## config.mk

```make
export PLATFORM = ihp-sg13g2
export DESIGN_NAME = loop_sram_reader
export DESIGN_NICKNAME = d
export VERILOG_FILES = /design/src/rtl/aud_pkg.sv /design/src/rtl/sat_add.sv /design/src/rtl/loop_sram_reader.sv
export SDC_FILE = /design/constraint.sdc
export NUM_CORES = 1
export LEC_CHECK = 0
export ABC_AREA = 1
export BUFFER_PORTS_ARGS = -buffer_cell sg13g2_buf_2
export CAP_MARGIN = 20
export CORE_MARGIN = 20
export CORE_UTILIZATION = 36
export CTS_CLUSTER_DIAMETER = 120
export DETAILED_ROUTE_END_ITERATION = 7
export GPL_TIMING_DRIVEN = 0
export HOLD_SLACK_MARGIN = 0.08
export MAX_ROUTING_LAYER = Metal4
export PLACE_DENSITY = 0.63
export SETUP_SLACK_MARGIN = 0.2
export SYNTH_ARGS = -nofsm -noshare
export SYNTH_HDL_FRONTEND = slang
export SYNTH_HIERARCHICAL = 1
export SYNTH_SLANG_ARGS = --single-unit
```

## constraint.sdc

```tcl
create_clock -name i_AUD_BCLK -period 3.7 [get_ports i_AUD_BCLK]
set_input_delay 0.185 -clock i_AUD_BCLK [delete_from_list [all_inputs] [get_ports i_AUD_BCLK]]
set_output_delay 0.185 -clock i_AUD_BCLK [all_outputs]
set_load 0.005 [all_outputs]
```

## src/rtl/aud_pkg.sv

```systemverilog
// Shared audio-path types and constants for the looper blocks.
package aud_pkg;

  localparam int AUD_DATA_W = 16;

  localparam logic signed [AUD_DATA_W-1:0] SAMPLE_MAX = 16'sh7FFF;
  localparam logic signed [AUD_DATA_W-1:0] SAMPLE_MIN = 16'sh8000;

  typedef enum logic [1:0] {
    IDLE  = 2'd0,
    ARMED = 2'd1,
    READ  = 2'd2
  } loop_rd_state_e;

endpackage

```

## src/rtl/sat_add.sv

```systemverilog
// Signed W-bit adder that clamps to the most positive / most negative code on overflow.
module sat_add #(
  parameter int W = 16
) (
  input  logic signed [W-1:0] i_a,
  input  logic signed [W-1:0] i_b,
  output logic signed [W-1:0] o_sum
);

  logic signed [W:0] sum_w;

  always_comb begin
    sum_w = {i_a[W-1], i_a} + {i_b[W-1], i_b};
    // Overflow shows up as the two top bits of the widened sum disagreeing.
    if (sum_w[W] != sum_w[W-1]) begin
      o_sum = sum_w[W] ? {1'b1, {(W-1){1'b0}}} : {1'b0, {(W-1){1'b1}}};
    end else begin
      o_sum = sum_w[W-1:0];
    end
  end

endmodule

```

## src/rtl/loop_sram_reader.sv

```systemverilog
// Loop playback: one SRAM read per audio frame, wrapping at the recorded length.
// Optional live-input mixing is built when LOOP_MIX_EN is defined.
module loop_sram_reader
  import aud_pkg::*;
#(
  parameter int ADDR_W    = 20,
  parameter int DATA_W    = AUD_DATA_W,
  parameter int READ_WAIT = 2
) (
  input  logic              i_AUD_BCLK,
  input  logic              i_rst_n,
  input  logic              i_start,
  input  logic              i_stop,
  input  logic              i_sample_valid,
  input  logic [ADDR_W-1:0] i_loop_len,
  input  logic [DATA_W-1:0] i_live_data,
  input  logic [DATA_W-1:0] i_SRAM_DQ,
  output logic [ADDR_W-1:0] o_SRAM_ADDR,
  output logic              o_SRAM_CE_N,
  output logic              o_SRAM_OE_N,
  output logic              o_SRAM_WE_N,
  output logic              o_SRAM_LB_N,
  output logic              o_SRAM_UB_N,
  output logic [DATA_W-1:0] o_data,
  output logic              o_valid,
  output logic              o_busy,
  output logic              o_wrap,
  output loop_rd_state_e    o_dbg_state
);

  localparam logic [3:0] CNT_LOAD = 4'(READ_WAIT - 1);

  loop_rd_state_e    state_q, state_d;
  logic [3:0]        cnt_q, cnt_d;
  logic [ADDR_W-1:0] ptr_q, ptr_d;
  logic [ADDR_W-1:0] len_q, len_d;
  logic [ADDR_W-1:0] addr_q, addr_d;
  logic              ce_n_q, ce_n_d;
  logic [DATA_W-1:0] data_q, data_d;
  logic              valid_q, valid_d;
  logic              wrap_q, wrap_d;

  logic              start_ok;
  logic              read_done;
  logic              last_word;
  logic [DATA_W-1:0] read_word;

  assign start_ok  = i_start && (i_loop_len != '0);
  assign read_done = (state_q == READ) && (cnt_q == '0);
  assign last_word = (ptr_q == len_q - 1'b1);

`ifdef LOOP_MIX_EN
  logic [DATA_W-1:0] live_q, live_d;
  logic              pend_q, pend_d;
  logic              idle_fire;
  logic [DATA_W-1:0] mix_sum;

  assign idle_fire = (state_q == IDLE) && pend_q && (cnt_q == '0);

  sat_add #(.W(DATA_W)) u_sat_add (
    .i_a   (i_SRAM_DQ),
    .i_b   (live_q),
    .o_sum (mix_sum)
  );

  assign read_word = mix_sum;
`else
  logic unused_live;
  assign unused_live = ^i_live_data;
  assign read_word   = i_SRAM_DQ;
`endif

  // State register
  always_ff @(posedge i_AUD_BCLK or negedge i_rst_n) begin
    if (!i_rst_n) begin
      state_q <= IDLE;
      cnt_q   <= '0;
      ptr_q   <= '0;
      len_q   <= '0;
      addr_q  <= '0;
      ce_n_q  <= 1'b1;
      data_q  <= '0;
      valid_q <= 1'b0;
      wrap_q  <= 1'b0;
`ifdef LOOP_MIX_EN
      live_q  <= '0;
      pend_q  <= 1'b0;
`endif
    end else begin
      state_q <= state_d;
      cnt_q   <= cnt_d;
      ptr_q   <= ptr_d;
      len_q   <= len_d;
      addr_q  <= addr_d;
      ce_n_q  <= ce_n_d;
      data_q  <= data_d;
      valid_q <= valid_d;
      wrap_q  <= wrap_d;
`ifdef LOOP_MIX_EN
      live_q  <= live_d;
      pend_q  <= pend_d;
`endif
    end
  end

  // Next-state logic; stop beats start, and a zero-length start is ignored everywhere.
  always_comb begin
    state_d = state_q;
    cnt_d   = cnt_q;
    ptr_d   = ptr_q;
    len_d   = len_q;
`ifdef LOOP_MIX_EN
    live_d  = live_q;
    pend_d  = pend_q;
`endif
    if (i_stop) begin
      state_d = IDLE;
      ptr_d   = '0;
`ifdef LOOP_MIX_EN
      pend_d  = 1'b0;
`endif
    end else if (start_ok) begin
      state_d = ARMED;
      ptr_d   = '0;
      len_d   = i_loop_len;
`ifdef LOOP_MIX_EN
      pend_d  = 1'b0;
`endif
    end else begin
      case (state_q)
        IDLE: begin
`ifdef LOOP_MIX_EN
          if (i_sample_valid) begin
            live_d = i_live_data;
            pend_d = 1'b1;
            cnt_d  = CNT_LOAD;
          end else if (pend_q) begin
            if (cnt_q == '0) pend_d = 1'b0;
            else             cnt_d  = cnt_q - 1'b1;
          end
`endif
        end
        ARMED: begin
          if (i_sample_valid) begin
            state_d = READ;
            cnt_d   = CNT_LOAD;
`ifdef LOOP_MIX_EN
            live_d  = i_live_data;
`endif
          end
        end
        READ: begin
          if (cnt_q == '0) begin
            state_d = ARMED;
            ptr_d   = last_word ? '0 : ptr_q + 1'b1;
          end else begin
            cnt_d = cnt_q - 1'b1;
          end
        end
        default: state_d = IDLE;
      endcase
    end
  end

  // Output logic (registered outputs' next values)
  always_comb begin
    addr_d  = addr_q;
    ce_n_d  = ce_n_q;
    data_d  = data_q;
    valid_d = 1'b0;
    wrap_d  = 1'b0;
    if (i_stop) begin
      ce_n_d = 1'b1;
      data_d = '0;
    end else if (start_ok) begin
      ce_n_d = 1'b1;
    end else begin
      if ((state_q == ARMED) && i_sample_valid) begin
        addr_d = ptr_q;
        ce_n_d = 1'b0;
      end
      if (read_done) begin
        ce_n_d  = 1'b1;
        data_d  = read_word;
        valid_d = 1'b1;
        wrap_d  = last_word;
      end
`ifdef LOOP_MIX_EN
      if (idle_fire) begin
        data_d  = live_q;
        valid_d = 1'b1;
      end
`endif
    end
  end

  assign o_SRAM_ADDR = addr_q;
  assign o_SRAM_CE_N = ce_n_q;
  assign o_SRAM_OE_N = ce_n_q;
  assign o_SRAM_LB_N = ce_n_q;
  assign o_SRAM_UB_N = ce_n_q;
  assign o_SRAM_WE_N = 1'b1;
  assign o_data      = data_q;
  assign o_valid     = valid_q;
  assign o_wrap      = wrap_q;
  assign o_busy      = (state_q != IDLE);
  assign o_dbg_state = state_q;

endmodule

```

==> results.yml <==
die:
  die-area_um2: 34900
  starting_density_pct: 36.9
  io_pins: 103
  die_width_um: 187
  fp.dieH_um: 187
  std_cell_rows: 38
  core_region_area_um2: 21000
  nWellTaps: 0
detailed_routing:
  routedWlPerCell_um: 25.4
  drt.antenna.violating_nets: 0
  wirelength_um: 16900
  vias_per_cell: 5.64
  drt_first_iter_violations: 154
  dr_total_vias: 3742
  drtPass1Iterations: 4
  drcViolationCount: 0
final_layout:
  mostFrequentLayoutCells: "nand2_1 (112), dfrbpq_1 (85), buf_2 (85)"
  final_net_count: 711
  antenna-diode-count: 0
  post-route-util_pct: 48.0
  final_layout_size_suffix_gt1_share_pct: 18.9
  fillerInstances: 1251
  area.growth.synth_to_final_pct: 30.0
  layout_commonest_cell: "nand2_1"
cts:
  post-cts-setup-buffers: 0
  cts.htree.levels: 4
  tritoncts_num_sinks: 85
  clock_tree.root_cell: "buf_8"
  clock_tree_from_tritoncts: "built"
  clkLatencyLatePin_ns: 0.30
  tritoncts_buffer_count: 17
  cts.clk_slew.worst_paths_ns: 0.03
  longest_clk_path_bufs: 2
sta:
  final_max_slew_viol_count: 0
  tightest_slew_ns: 0.319
  final.setup_skew_ns: 0.0113
  slew_headroom_pct: 87.3
  setup-violations-final: 0
  timing.setup.tns_ns: 0
  fanout_violations: 1
  fmax_ghz: 0.315
  hold_viol: 0
  fin_crit_ns: 3.17
  post-route-period-util_pct: 85.7
  rsz0062_at_grt: "no"
worst_setup_path:
  reg2reg_slack_ns: 0.53
  cpMaxStageDelayCell: "nand4_1"
  critical_path.cell_chain: "nor2_2, nand4_1, nor3_2, nand4_1, nor3_2, nand4_1, nor3_2, nand3_1, nand2b_1, nand2_2, nor2_2, nand3_1, nor2_2, buf_8, buf_1, buf_16, buf_1, nor3_2"
  endpoint_kind: "flip-flop"
  path_common_cell: "nor3_2"
  critPathTopFamily: "simple AND/OR/NAND/NOR gates"
  cp-start-kind: "flip-flop"
  timing.critical_path.required_ns: 3.87
  critical_path_buf_inv_count: 4
  crit_path_max_fanout: 8
  criticalPathCategory: "reg -> reg"
  cpPeakStageDelay_ns: 0.29
  timing.critical_path.arrival_ns: 3.34
global_route:
  groute.usage.overall_pct: 9.35
  first_pass_grt_wire_length_um: 26300
  gr-total-overflow: 0
  first_global_vias: 4047
  antenna_found_initial: 0
  maximum_number_of_pins_on_one_net_before_global_route_repair: 17
logic_synthesis:
  synth.distinct_cells: 23
  ys_seq_elements: 85
  proportion_of_synthesized_chip_area_in_sequential_cells_pct: 53.7
  synth_area_per_cell_um2: 15.9
  count_of_warnings_emitted_by_yosys: 3
  netlist_instances: 488
  synth_top_cell_by_area: "dfrbpq_1"
  syn_area_um2: 7760
  synthesis.nets: 545
  yosys-top-cells-area: "dfrbpq_1 (54%), nand2_1 (10%), o21ai_1 (6.5%)"
  synth.top_cell.area_share_pct: 53.7
pwr:
  static_leakage_uw: 0.748
  power.ir.vdd_worst_mv: 2.88
  power.density_nw_per_um2: 243
job:
  cap_violations: 0
placement:
  routabilityCongestion: 0.630
  detailedPlacementHpwl_um: 13200
  total_of_buffers_placed_on_input_and_output_ports: 85
outcome:
  status: "finished, violations left"
  violations_in_the_final_reports: "max-fanout violations"
worst_hold_path:
  hold_path_class: "in -> reg"
-- report_power, final --
group          internal, uW  switching, uW  total [uW]
Sequential             1300           19.8        1320
Clock                   655            302         958
Combinational          81.3           93.6         175
-- through the flow --
stage | total power [uW] | hold WS (ns) | cells | setup WS (ns) | instance area [um2]
detailed placement | 1480 | 0.266 | 602 | 0.548 | 8740
CTS | 2460 | 0.0817 | 663 | 0.528 | 10100
global placement | 1470 | 0.258 | 573 | 1.16 | 8530
global route | 2520 | 0.0844 | 663 | 0.214 | 10100
finish | 2450 | 0.0929 | 663 | 0.530 | 10100
floorplan | 1420 | 0.246 | 488 | 1.60 | 7760
-- area by class of cell --
class | count | area, um2 | area share, %
flip-flops and latches | 85 | 4160 | 41.3
multi-input cells | 322 | 3060 | 30.4
repair buffers | 147 | 1520 | 15.1
clock buffers | 17 | 749 | 7.43
inverters | 61 | 332 | 3.29
plain buffers | 19 | 192 | 1.91
clock inverters | 11 | 59.9 | 0.594
tie cells | 1 | 7.26 | 0.0719
-- kinds of logic (layout without fill, tap and decap cells) --
family,Yosys count,count (layout),synth area share [%]
mux,10,10,2.36
other cells,1,1,0.0935
compound gates,65,65,7.60
simple gates,216,216,23.7
flops,85,85,53.7
buf+inv,80,255,6.76
xor+xnor,31,31,5.80
-- timing repair --
action                    4_1_cts  5_1_grt
hold buffers                   33        0
gates resized for setup         0        0
hold endpoints to repair       33        0
-- per-layer routing --
layer	vias up	routed length [um]	track usage (%)
Metal1	1971	-	-
Metal2	1719	9260	17.0
Metal3	52	7360	10.7
Metal4	0	249	0
Metal5	-	0	-
-- registers in the layout, indices dropped and copies added (netlist names) --
signal / cells
cnt_q: 4
len_q: 20
o_SRAM_ADDR: 20
o_SRAM_CE_N: 1
o_data: 16
o_dbg_state: 2
o_valid: 1
o_wrap: 1
ptr_q: 20
-- Yosys cell counts, drive strengths merged --
master / count
nor3: 25
nand4: 5
nor2: 33
nor4: 6
nand2b: 6
buf: 19
a21oi: 9
tiehi: 1
inv: 61
nor2b: 1
nand2: 114
o21ai: 56
or2: 4
mux2: 10
dfrbpq: 85
nand3: 22
xnor2: 31
-- path summary, 6_finish.rpt --
kind,to,cells after the start,startpoint
setup / recovery,ptr_q[8],18,len_q[0]
hold / removal,len_q[0],2,i_loop_len[0]
setup reg to reg,ptr_q[8],18,len_q[0]
hold reg to reg,cnt_q[3],2,cnt_q[3]
max in group asynchronous,ptr_q[15],4,i_rst_n
min in group asynchronous,o_data[8],2,i_rst_n
No activity file was read; power rests on OpenSTA's default activity.
